## src/rtl/adder_seq_pkg.sv

```systemverilog
// Shared types and helpers for the nibble-serial adder sequencer.
package adder_seq_pkg;

   typedef enum logic [1:0] {
      StIdle = 2'd0,
      StAdd  = 2'd1,
      StDone = 2'd2
   } state_e;

   localparam int unsigned NIB_W = 4;

   function automatic int unsigned num_steps(input int unsigned opw);
      return opw / NIB_W;
   endfunction

endpackage

```

## src/rtl/nibble_add_slice.sv

```systemverilog
// Combinational 4-bit ripple-carry adder built from full-adder cells.
module nibble_add_slice (
   input  logic [3:0] a,
   input  logic [3:0] b,
   input  logic       cin,
   output logic [3:0] s,
   output logic       cout
);

   logic [4:0] c;

   assign c[0] = cin;

   for (genvar i = 0; i < 4; i++) begin : g_fa
      assign s[i]   = a[i] ^ b[i] ^ c[i];
      assign c[i+1] = (a[i] & b[i]) | (c[i] & (a[i] ^ b[i]));
   end

   assign cout = c[4];

endmodule

```

## src/rtl/adder_seq_ctrl.sv

```systemverilog
// Adds two OPW-bit operands one nibble per cycle through a single 4-bit slice.
// Optional subtract mode (io_in_sub port) is enabled by defining ADDER_SEQ_SUB_EN.
module adder_seq_ctrl
   import adder_seq_pkg::*;
#(
   parameter int unsigned OPW = 16
) (
   input  logic           clock,
   input  logic           reset,
   input  logic           io_in_valid,
   output logic           io_in_ready,
   input  logic [OPW-1:0] io_in_x,
   input  logic [OPW-1:0] io_in_y,
   input  logic           io_in_cin,
`ifdef ADDER_SEQ_SUB_EN
   input  logic           io_in_sub,
`endif
   output logic           io_out_valid,
   input  logic           io_out_ready,
   output logic [OPW-1:0] io_out_sum,
   output logic           io_out_cout,
   output logic           io_busy
);

   localparam int unsigned NumSteps = num_steps(OPW);
   localparam int unsigned StepW    = (NumSteps > 1) ? $clog2(NumSteps) : 1;
   localparam logic [StepW-1:0] LastStep = StepW'(NumSteps - 1);

   if ((OPW % NIB_W) != 0 || OPW < NIB_W) begin : g_bad_opw
      $error("adder_seq_ctrl: OPW must be a multiple of 4 and >= 4");
   end

   state_e           state_q, state_d;
   logic [StepW-1:0] step_q, step_d;
   logic [OPW-1:0]   x_q, x_d;
   logic [OPW-1:0]   y_q, y_d;
   logic [OPW-1:0]   sum_q, sum_d;
   logic             carry_q, carry_d;
   logic             cout_q, cout_d;

   logic [NIB_W-1:0] nib_x, nib_y, nib_s;
   logic             nib_cout;

   // Select the operand nibbles addressed by the step counter.
   always_comb begin
      nib_x = '0;
      nib_y = '0;
      for (int unsigned i = 0; i < NumSteps; i++) begin
         if (step_q == StepW'(i)) begin
            nib_x = x_q[i*NIB_W +: NIB_W];
            nib_y = y_q[i*NIB_W +: NIB_W];
         end
      end
   end

   nibble_add_slice u_slice (
      .a    (nib_x),
      .b    (nib_y),
      .cin  (carry_q),
      .s    (nib_s),
      .cout (nib_cout)
   );

   always_comb begin
      state_d = state_q;
      step_d  = step_q;
      x_d     = x_q;
      y_d     = y_q;
      sum_d   = sum_q;
      carry_d = carry_q;
      cout_d  = cout_q;

      case (state_q)
         StIdle: begin
            if (io_in_valid) begin
               x_d = io_in_x;
`ifdef ADDER_SEQ_SUB_EN
               // Subtract as x + ~y + 1; the forced carry-in replaces cin.
               y_d     = io_in_sub ? ~io_in_y : io_in_y;
               carry_d = io_in_sub ? 1'b1 : io_in_cin;
`else
               y_d     = io_in_y;
               carry_d = io_in_cin;
`endif
               step_d  = '0;
               state_d = StAdd;
            end
         end
         StAdd: begin
            for (int unsigned i = 0; i < NumSteps; i++) begin
               if (step_q == StepW'(i)) begin
                  sum_d[i*NIB_W +: NIB_W] = nib_s;
               end
            end
            carry_d = nib_cout;
            if (step_q == LastStep) begin
               cout_d  = nib_cout;
               state_d = StDone;
            end else begin
               step_d = step_q + 1'b1;
            end
         end
         StDone: begin
            if (io_out_ready) begin
               state_d = StIdle;
            end
         end
         default: state_d = StIdle;
      endcase
   end

   always_ff @(posedge clock or negedge reset) begin
      if (!reset) begin
         state_q <= StIdle;
         step_q  <= '0;
         x_q     <= '0;
         y_q     <= '0;
         sum_q   <= '0;
         carry_q <= 1'b0;
         cout_q  <= 1'b0;
      end else begin
         state_q <= state_d;
         step_q  <= step_d;
         x_q     <= x_d;
         y_q     <= y_d;
         sum_q   <= sum_d;
         carry_q <= carry_d;
         cout_q  <= cout_d;
      end
   end

   assign io_in_ready  = (state_q == StIdle);
   assign io_out_valid = (state_q == StDone);
   assign io_busy      = (state_q == StAdd) || (state_q == StDone);
   assign io_out_sum   = sum_q;
   assign io_out_cout  = cout_q;

endmodule
```

## config.mk

```make
export PLATFORM = ihp-sg13g2
export DESIGN_NAME = adder_seq_ctrl
export DESIGN_NICKNAME = d
export VERILOG_FILES = /design/src/rtl/adder_seq_pkg.sv /design/src/rtl/nibble_add_slice.sv /design/src/rtl/adder_seq_ctrl.sv
export SDC_FILE = /design/constraint.sdc
export NUM_CORES = 1
export LEC_CHECK = 0
export BUFFER_PORTS_ARGS = -buffer_cell sg13g2_buf_2
export CAP_MARGIN = 20
export CORE_AREA = 30 30 122 125
export CTS_CLUSTER_DIAMETER = 150
export CTS_CLUSTER_SIZE = 4
export DETAILED_ROUTE_END_ITERATION = 8
export DIE_AREA = 0 0 152 155
export PLACE_DENSITY = 0.86
export SLEW_MARGIN = 40
export SYNTH_ARGS = -nofsm -noshare
export SYNTH_HDL_FRONTEND = slang
export SYNTH_HIERARCHICAL = 1
export SYNTH_SLANG_ARGS = --single-unit
```

## constraint.sdc

```tcl
create_clock -name clock -period 2 [get_ports clock]
set_input_delay 0.4 -clock clock [delete_from_list [all_inputs] [get_ports clock]]
set_output_delay 0.4 -clock clock [all_outputs]
set_load 0.02 [all_outputs]
```

==> results of run 1 <==
through the flow:
step             util  worst slack, ns  hold WS (ns)  cell area [µm²]  instances
2_1_floorplan       -           0.5492        0.2985             4463        168
3_3_place_gp   0.5761           0.5894        0.3092             4991        237
3_5_place_dp   0.5761           0.5229        0.3088             4991        237
4_1_cts        0.5925           0.4963        0.3226             5133        248
5_1_grt        0.5925           0.3631        0.3291             5133        248
6_report       0.5925           0.4995        0.3197             5133        248
path summary, 6_finish.rpt:
check                          start       endpoint  slack (ns)
setup / recovery           step_q[1]  io_out_sum[3]        0.50
hold / removal                y_q[2]         y_q[2]        0.32
setup reg to reg           step_q[1]  io_out_sum[3]        0.50
hold reg to reg               y_q[2]         y_q[2]        0.32
max in group asynchronous      reset        x_q[10]        1.07
min in group asynchronous      reset        x_q[12]        0.41
kinds of logic (layout without fill, tap and decap cells):
group,after synthesis,after routing
compound gates,13,13
xor+xnor,8,8
buf+inv,9,89
flops,54,54
mux,57,57
simple gates,27,27
registers in the layout (all words and copies together), names as in the netlist:
| signal | count |
|---|---|
| carry_q | 1 |
| y_q | 16 |
| io_out_sum | 16 |
| x_q | 16 |
| state_q | 2 |
| step_q | 2 |
| io_out_cout | 1 |
cell usage after synthesis:
library cell / count
buf_2: 1
a21oi_2: 1
buf_8: 4
xor2_1: 1
nand3b_1: 1
nor2_1: 6
nor2_2: 2
nand3_1: 1
a21oi_1: 4
xnor2_1: 7
a221oi_1: 1
and2_1: 1
nand2b_1: 3
a22oi_1: 3
o21ai_1: 4
nand2_1: 7
mux4_1: 8
or2_1: 2
nor2b_2: 1
mux2_1: 49
buf_4: 1
nor3_2: 1
nor2b_1: 2
dfrbpq_1: 54
inv_1: 3
layout make-up:
| class | count | area, µm² |
|---|---|---|
| fillers | 428 | 3531 |
| flip-flops and latches | 54 | 2645 |
| multi-input cells | 105 | 1684 |
| repair buffers | 75 | 645.9 |
| clock buffers | 9 | 130.6 |
| inverters | 3 | 16.33 |
| clock inverters | 2 | 10.89 |
per-layer routing:
| layer | track usage | vias to the layer above |
|---|---|---|
| Metal5 | 0 | - |
| Metal4 | 0 | 0 |
| Metal3 | 0.07966 | 2 |
| Metal2 | 0.09886 | 621 |
| Metal1 | - | 819 |
==> flow_metrics.tcl, run 1 <==
set metrics [dict create \
    status "completed" \
    dp_hpwl_um 6213 \
    path_buf_inv 1 \
    die-area_um2 23560 \
    netlist.area_leader.share 0.5927 \
    critPathTopFamily "multiplexers" \
    setup_tns_ns 0 \
    via_count 1442 \
    ys_seq_area_frac 0.5927 \
    fin_nets 285 \
    setup.worst_path.class "reg2reg" \
    worstPathMaxFanout 6 \
    wl_um 7589 \
    grt_max_degree 9 \
    first_pass_iters 2 \
    die_w_um 152 \
    synth.area.top_cells "dfrbpq_1 59%, mux2_1 20%, mux4_1 6.8%" \
    syn_to_final_growth_pct 15.00 \
    synth_xor_area_frac 0.02602 \
    syn_area_um2 4463 \
    synth-compound-area-share 0.03006 \
    clk_latency_ns 0.23 \
    core.rowCount 25 \
    synth_comb_area_leader "multiplexers" \
    htreeDepth 3 \
    yosys_warnings 4 \
    io_buffers 56 \
    synth_seq_cells 54 \
    cts-hold-fix-buffers 0 \
    worstPathArrival_ns 1.61 \
    slew_headroom 0.8841 \
    grt_usage 0.04413 \
    initialDrtViolationCount 20 \
    fin_crit_ns 1.501 \
    wl_metal3_um 3872 \
    clk_pin_slew_worst_paths_ns 0.05 \
    layout_commonest_cell "buf_2" \
    grt_pass1_vias 1646 \
    routabilityCongestion 0.5264 \
    metal2_length_um 3710 \
    cts_num_sinks 54 \
    end_kind "register" \
    rsz0062_at_grt "false" \
    worst_pin_slew_ns 0.2905 \
    cts_made_buffers 9 \
    postRouteAntennaNets 0 \
    via_per_inst 5.815 \
    max_cap_violations 0 \
    synth.avg_cell_area_um2 26.57 \
    cts_buffer_depth 2 \
    required_ns 2.11 \
    diodes 0 \
    globalRouteOverflowTotal 0 \
    cts_setup_buffers 0 \
    hold_class "reg2reg" \
    start_util 0.5152 \
    cts_resized 0 \
    root_buffer "buf_4" \
    synthCells 168 \
    yosys.area.top_type "dfrbpq_1" \
    drv_slew 0 \
    cts_tree "built" \
    skew_ns 0.005476 \
    setup_violations 0 \
    dr_wl_metal4_um 7 \
    synthMuxAreaShare 0.2675 \
    ioPinCount 57 \
    drv_fanout 0 \
    yosys.cell_types.count 25 \
    final_cell_mix "56 x buf_2, 54 x dfrbpq_1, 49 x mux2_1" \
    die_h_um 155 \
    rr_worst_depth 8 \
    min_period_over_period 0.7503 \
    nWellTaps 0 \
    drc 0 \
    syn_nets 205 \
    min_path_cells 1 \
    core_area_um2 8664 \
    fmax_mhz 666.4 \
    hold_viol 0 \
    cpMaxStageDelayCell "dfrbpq_1" \
    grt_pass1_wl_um 11280 \
    drive_gt1_frac 0.2823 \
    critical-path-max-stage-delay_ns 0.26 \
    crit_chain "buf_1 > mux4_1 > a22oi_1 > a21oi_2 > o21ai_1 > nand2_1 > xnor2_1 > mux2_1" \
    cp_num_cells 8 \
    synth_simple_gate_area_share 0.05366 \
    start_kind "register" \
    antenna_found_initial 0 \
    dr.max_layer_used "Metal4" \
    wl_per_cell_um 30.60 \
]
Power of run 1 is not shown: default switching activity piles up to over one toggle a cycle in this logic, so the estimate is an artifact.
==> run 2: changes to the inputs <==
--- a/config.mk
+++ b/config.mk
@@ -5,13 +5,14 @@
 export SDC_FILE = /design/constraint.sdc
 export NUM_CORES = 1
 export LEC_CHECK = 0
+export ABC_AREA = 1
 export BUFFER_PORTS_ARGS = -buffer_cell sg13g2_buf_2
 export CAP_MARGIN = 20
-export CORE_AREA = 30 30 122 125
+export CORE_AREA = 30 30 123 126
 export CTS_CLUSTER_DIAMETER = 150
 export CTS_CLUSTER_SIZE = 4
 export DETAILED_ROUTE_END_ITERATION = 8
-export DIE_AREA = 0 0 152 155
+export DIE_AREA = 0 0 153 156
 export PLACE_DENSITY = 0.86
 export SLEW_MARGIN = 40
 export SYNTH_ARGS = -nofsm -noshare
==> constraint.sdc (replaced) <==
create_clock -name clock -period 1.4 [get_ports clock]
set_input_delay 0.28 -clock clock [delete_from_list [all_inputs] [get_ports clock]]
set_output_delay 0.28 -clock clock [all_outputs]
set_load 0.02 [all_outputs]
==> run 2 against run 1 <==
Net effect:
- area after synthesis increased by 3.4%
- highest routed layer unchanged
- global-route usage increased by 0.63 points
- via count increased by 48%
- core utilization increased by 4.4 points
- register-to-register slack got worse by 0.44 ns
==> flow_metrics.tcl, run 2 <==
set metrics [dict create \
    critical-path-max-stage-delay_ns 0.22 \
    worst_slack_ns 0.05868 \
    cts_buffer_depth 2 \
    antenna_found_initial 0 \
    fin_crit_ns 1.341 \
    start_util 0.5273 \
    core_area_um2 8754 \
    diodes 0 \
    die-area_um2 23870 \
    drv_fanout 0 \
    setup.worst_path.class "reg2reg" \
    via_per_inst 5.375 \
    ys_top_cells_by_count "78 x nand2_1, 54 x dfrbpq_1, 52 x o21ai_1" \
    wl_um 9074 \
    netSwitchingFraction 0.3342 \
    nWellTaps 0 \
    power.leakage_nw 228.2 \
    dp_slack_ns -0.03436 \
    wl_per_cell_um 22.86 \
    min_path_cells 2 \
    seqCellArea_um2 2649 \
    setup_violations 0 \
    min_period_over_period 0.9581 \
    holdWs_ns 0.2066 \
    htreeDepth 3 \
    dp_hpwl_um 7337 \
    ioPinCount 57 \
    clk_pin_slew_worst_paths_ns 0.05 \
    status "completed" \
    crit_chain "inv_1 > nand2_2 > buf_1 > nor2b_1 > a21oi_1 > nand2_1 > xor2_1 > nand2_1 > nand2_2 > nand2_2 > nand2_2 > nand2_2 > nand2_2 > inv_4 > o21ai_1" \
    intPower_w 0.004399 \
    start_kind "register" \
    critPathTopFamily "simple AND/OR/NAND/NOR gates" \
    max-vdd-ir-drop_uv 16300 \
    hold_class "in2reg" \
    root_buffer "buf_4" \
    cpMostUsedCell "nand2_2" \
    power_density_nw_per_um2 1185 \
    required_ns 1.50 \
    final_cell_mix "68 x nand2_1, 59 x buf_2, 52 x o21ai_1, 52 x dfrbpq_1, 42 x inv_1" \
    syn_to_final_growth_pct 20.75 \
    power_frac_comb 0.406 \
    synth.avg_cell_area_um2 15.59 \
    fin_nets 434 \
    worstPathArrival_ns 1.44 \
    drc 0 \
    postPlaceCellArea_um2 5242 \
    grt_pass1_wl_um 13510 \
    seq_power_share 0.512 \
    die_w_um 153 \
    power.share.clock 0.082 \
    die_h_um 156 \
    routabilityCongestion 0.5388 \
    synth.area.top_cells "dfrbpq_1 57%, nand2_1 12%, o21ai_1 10%" \
    p_total_w 0.006607 \
    yosys_warnings 4 \
    globalRouteOverflowTotal 0 \
    via_count 2134 \
    synth_seq_cells 54 \
    rsz0062_at_grt "true" \
    yosys.area.top_type "dfrbpq_1" \
    max_cap_violations 0 \
    io_buffers 56 \
    clk_latency_ns 0.23 \
    syn_area_um2 4616 \
    slew_headroom 0.9087 \
    first_pass_iters 4 \
    netlist.area_leader.share 0.5731 \
    multi_input_area_um2 1680 \
    end_kind "register" \
    yosys.cell_types.count 15 \
    drive_gt1_frac 0.2620 \
    setup_tns_ns 0 \
    fmax_mhz 745.5 \
    core.rowCount 25 \
    drv_slew 0 \
    cpMaxStageDelayCell "dfrbpq_2" \
    grt_usage 0.05041 \
    ys.flop_type "dfrbpq_1" \
    postRouteAntennaNets 0 \
    syn_nets 333 \
    initialDrtViolationCount 89 \
    hold_viol 0 \
    synthCells 296 \
    skew_ns 0.005058 \
    rr_worst_depth 15 \
    switchingPower_w 0.002208 \
    ys_seq_area_frac 0.5731 \
    cts_tree "built" \
    cp_num_cells 15 \
    cts_made_buffers 9 \
    worstPathMaxFanout 6 \
    worst_pin_slew_ns 0.2290 \
    grt_max_degree 9 \
    final_area_um2 5574 \
    post-synth-top-count-cell "nand2_1" \
    layout_commonest_cell "nand2_1" \
    cts_num_sinks 54 \
    path_buf_inv 3 \
    grt_pass1_vias 2098 \
    fillers 468 \
]
==> run 2: cell count changes after synthesis, sizes merged, moves of 8 or more <==
cell   before  now
nand2       7   86
mux2       49    0
mux4        8    0
inv         3   45
o21ai       4   52
a21oi       5   16
nor2b       3   17
==> run 2: layout make-up <==
class / count / area share
clock inverters: 2 / 0.001953
inverters: 45 / 0.04688
repair buffers: 98 / 0.1510
flip-flops and latches: 54 / 0.4753
clock buffers: 9 / 0.02344
multi-input cells: 189 / 0.3014
==> run 2: final timing paths <==
kind,from,end,slack [ns]
max in group asynchronous,reset,io_out_sum[3],0.71
worst max-delay path,step_q[1],io_out_sum[15],0.06
worst min register to register,io_out_sum[2],io_out_sum[2],0.29
min in group asynchronous,reset,x_q[15],0.30
worst min-delay path,io_out_ready,state_q[1],0.21
worst max register to register,step_q[1],io_out_sum[15],0.06
==> run 2: cell families (layout without fill, tap and decap cells) <==
kind of cell / Yosys count / in the layout / synth area share
AO/OA/AOI/OAI: 68 / 68 / 0.1336
flip-flops: 54 / 54 / 0.5731
XOR/XNOR: 6 / 6 / 0.01887
buffers and inverters: 53 / 154 / 0.07469
AND/OR/NAND/NOR: 115 / 115 / 0.1997
==> run 2: per-layer routing <==
layer / wire length (µm) / GRT usage / part of all wire
Metal3: 4189 / 0.08521 / 0.46
Metal5: 0 / 0 / 0
Metal2: 4536 / 0.1206 / 0.50
Metal4: 348 / 0 / 0.038
==> run 2: per-stage QoR <==
step	std cells	util
floorplan	296	-
global placement	371	0.5988
detailed placement	371	0.5988
CTS	386	0.6197
global route	397	0.6367
finish	397	0.6367
==> run 2: power groups by stage <==
stage	clock, W	combinational, W	sequential (W)
2_1_floorplan	0	0.00157	0.00343
3_3_place_gp	0	0.00228	0.00339
3_5_place_dp	0	0.00239	0.00340
4_1_cts	0.000562	0.00244	0.00338
5_1_grt	0.000616	0.00300	0.00344
6_report	0.000544	0.00268	0.00338
==> run 2: timing repair <==
item,4_1_cts,5_1_grt
hold buffers,0,0
endpoints found under the hold margin,0,0
setup buffers,4,11
pin swaps,2,14
endpoints found under the setup margin,9,14
cloned,0,0
gates resized for setup,4,19
(Power assumes the default switching activity.)
==> run 3: changes to the inputs <==
--- a/config.mk
+++ b/config.mk
@@ -13,7 +13,7 @@
 export CTS_CLUSTER_SIZE = 4
 export DETAILED_ROUTE_END_ITERATION = 8
 export DIE_AREA = 0 0 153 156
-export PLACE_DENSITY = 0.86
+export PLACE_DENSITY = 0.9
 export SLEW_MARGIN = 40
 export SYNTH_ARGS = -nofsm -noshare
 export SYNTH_HDL_FRONTEND = slang
==> run 3 against run 2 <==
Net effect:
- the run now ends with setup timing unresolved
- sequential power hardly changed
- setup slack worse by 0.062 ns
- flip-flop and latch count stayed put
- hold slack worse by 0.011 ns
- sequential share of layout area is 0.093 points higher
- count of clock-buffer cells in the layout stayed put
- final cell count is 0.76% lower
- combinational power hardly changed
- global-route usage is 0.17 points higher
- critical path type unchanged
- largest power group unchanged
==> flow_metrics.tcl, run 3 (synthesis results as in run 2) <==
set metrics [dict create \
    status "finished with violations" \
    violations "setup timing" \
    cts-hold-fix-buffers 0 \
    intPower_w 0.004378 \
    hold_viol 0 \
    rsz0062_at_grt "true" \
    timing.rr.start "step_q[1]" \
    die-area_um2 23870 \
    htreeDepth 3 \
    core_area_um2 8754 \
    postPlaceCellArea_um2 5247 \
    ioPinCount 57 \
    stdcell_count 394 \
    startpoint "step_q[1]" \
    fin_crit_ns 1.404 \
    cts_tree "built" \
    start_kind "register" \
    setup.worst_path.class "reg2reg" \
    holdWs_ns 0.1959 \
    hold_class "in2reg" \
    min-delay-start "io_out_ready" \
    grt_usage 0.05211 \
    place_inst 374 \
    worst_pin_slew_ns 0.2265 \
    drv_fanout 0 \
    nWellTaps 0 \
    skew_ns 0.007716 \
    power_density_nw_per_um2 1197 \
    final_cell_mix "68 x nand2_1, 59 x buf_2, 52 x o21ai_1, 52 x dfrbpq_1, 42 x inv_1" \
    first_pass_iters 4 \
    power_frac_comb 0.406 \
    dp_hpwl_um 7608 \
    layout_commonest_cell "nand2_1" \
    grt_pass1_wl_um 13660 \
    dp_slack_ns -0.01042 \
    routabilityCongestion 0.5291 \
    antenna_found_initial 0 \
    power.leakage_nw 226.8 \
    setup_tns_ns -0.003798 \
    io_buffers 56 \
    via_count 2187 \
    die_h_um 156 \
    globalRouteOverflowTotal 0 \
    slew_headroom 0.9097 \
    grt_pass1_vias 2062 \
    max_cap_violations 0 \
    initialDrtViolationCount 132 \
    via_per_inst 5.551 \
    root_buffer "buf_4" \
    dr_wl_metal4_um 354 \
    clk_latency_ns 0.24 \
    netSwitchingFraction 0.3424 \
    cts_made_buffers 9 \
    fin_nets 431 \
    cts_buffer_depth 2 \
    worstPathArrival_ns 1.50 \
    switchingPower_w 0.002280 \
    wl_um 9687 \
    power.share.clock 0.083 \
    drv_slew 0 \
    final_area_um2 5563 \
    core.rowCount 25 \
    dr.max_layer_used "Metal4" \
    min_period_over_period 1.003 \
    postRouteAntennaNets 0 \
    cts_num_sinks 54 \
    required_ns 1.50 \
    syn_to_final_growth_pct 20.52 \
    max-vdd-ir-drop_uv 11180 \
    wl_metal3_um 4038 \
    end_kind "register" \
    worst_slack_ns -0.003798 \
    start_util 0.5273 \
    drive_gt1_frac 0.2716 \
    metal2_length_um 5294 \
    worstPathMaxFanout 6 \
    fmax_mhz 712.4 \
    setup_violations 1 \
    clk_pin_slew_worst_paths_ns 0.05 \
    die_w_um 153 \
    wl_per_cell_um 24.59 \
    seq_power_share 0.511 \
    drc 0 \
    diodes 0 \
    grt_max_degree 9 \
]
-- run 3: cell type report --
cell class	instances	area, µm²
fill	479	3192
sequential	54	2649
multi-input combinational	189	1698
timing repair buffer	95	812.9
inverter	45	261.3
clock buffer	9	130.6
clock inverter	2	10.89
-- run 3: path summary, 6_finish.rpt --
| check | endpoint | slack (ns) | cells after the start |
|---|---|---|---|
| min | state_q[1] | 0.20 | 2 |
| max in group asynchronous | y_q[11] | 0.67 | 3 |
| max | io_out_sum[3] | -0.004 | 15 |
| max reg2reg | io_out_sum[3] | -0.004 | 15 |
| min reg2reg | x_q[14] | 0.29 | 2 |
| min in group asynchronous | io_out_sum[3] | 0.27 | 1 |
-- run 3: repair_timing --
| action | in CTS | in global routing |
|---|---|---|
| setup buffers | 1 | 8 |
| resized for setup | 2 | 26 |
| pin swaps | 2 | 15 |
| endpoints found under the setup margin | 7 | 14 |
-- run 3: worst max-delay path, stage by stage, from the launching register on --
cell and delay (ns):
dfrbpq_2 0.24, buf_2 0.10, nand2_2 0.09, nor2b_2 0.09, a21oi_2 0.05, nand2_2 0.05, nor2_2 0.04, o21ai_1 0.11
nand2_1 0.09, nand2_2 0.05, nand2_2 0.06, nand2_2 0.06, nand2_2 0.06, nand2_2 0.05, inv_4 0.03, o21ai_1 0.10
-- run 3: metrics by stage --
| stage | power, W | util |
|---|---|---|
| global route | 0.007032 | 0.6354 |
| detailed placement | 0.005795 | 0.5994 |
| global placement | 0.005661 | 0.5994 |
| floorplan | 0.005001 | - |
| finish | 0.006658 | 0.6354 |
| CTS | 0.006356 | 0.6168 |
-- run 3: power groups by stage --
stage	Clock, W	Combinational [W]	Sequential [W]
floorplan	0	0.00157	0.00343
global placement	0	0.00228	0.00338
detailed placement	0	0.00238	0.00341
CTS	0.000567	0.00240	0.00339
global route	0.000611	0.00297	0.00345
finish	0.000553	0.00270	0.00340
-- run 3: layer usage --
metal | GRT usage | vias to the layer above
Metal1 | - | 1165
Metal2 | 0.1358 | 977
Metal3 | 0.07969 | 45
Metal4 | 0 | 0
Metal5 | 0 | -
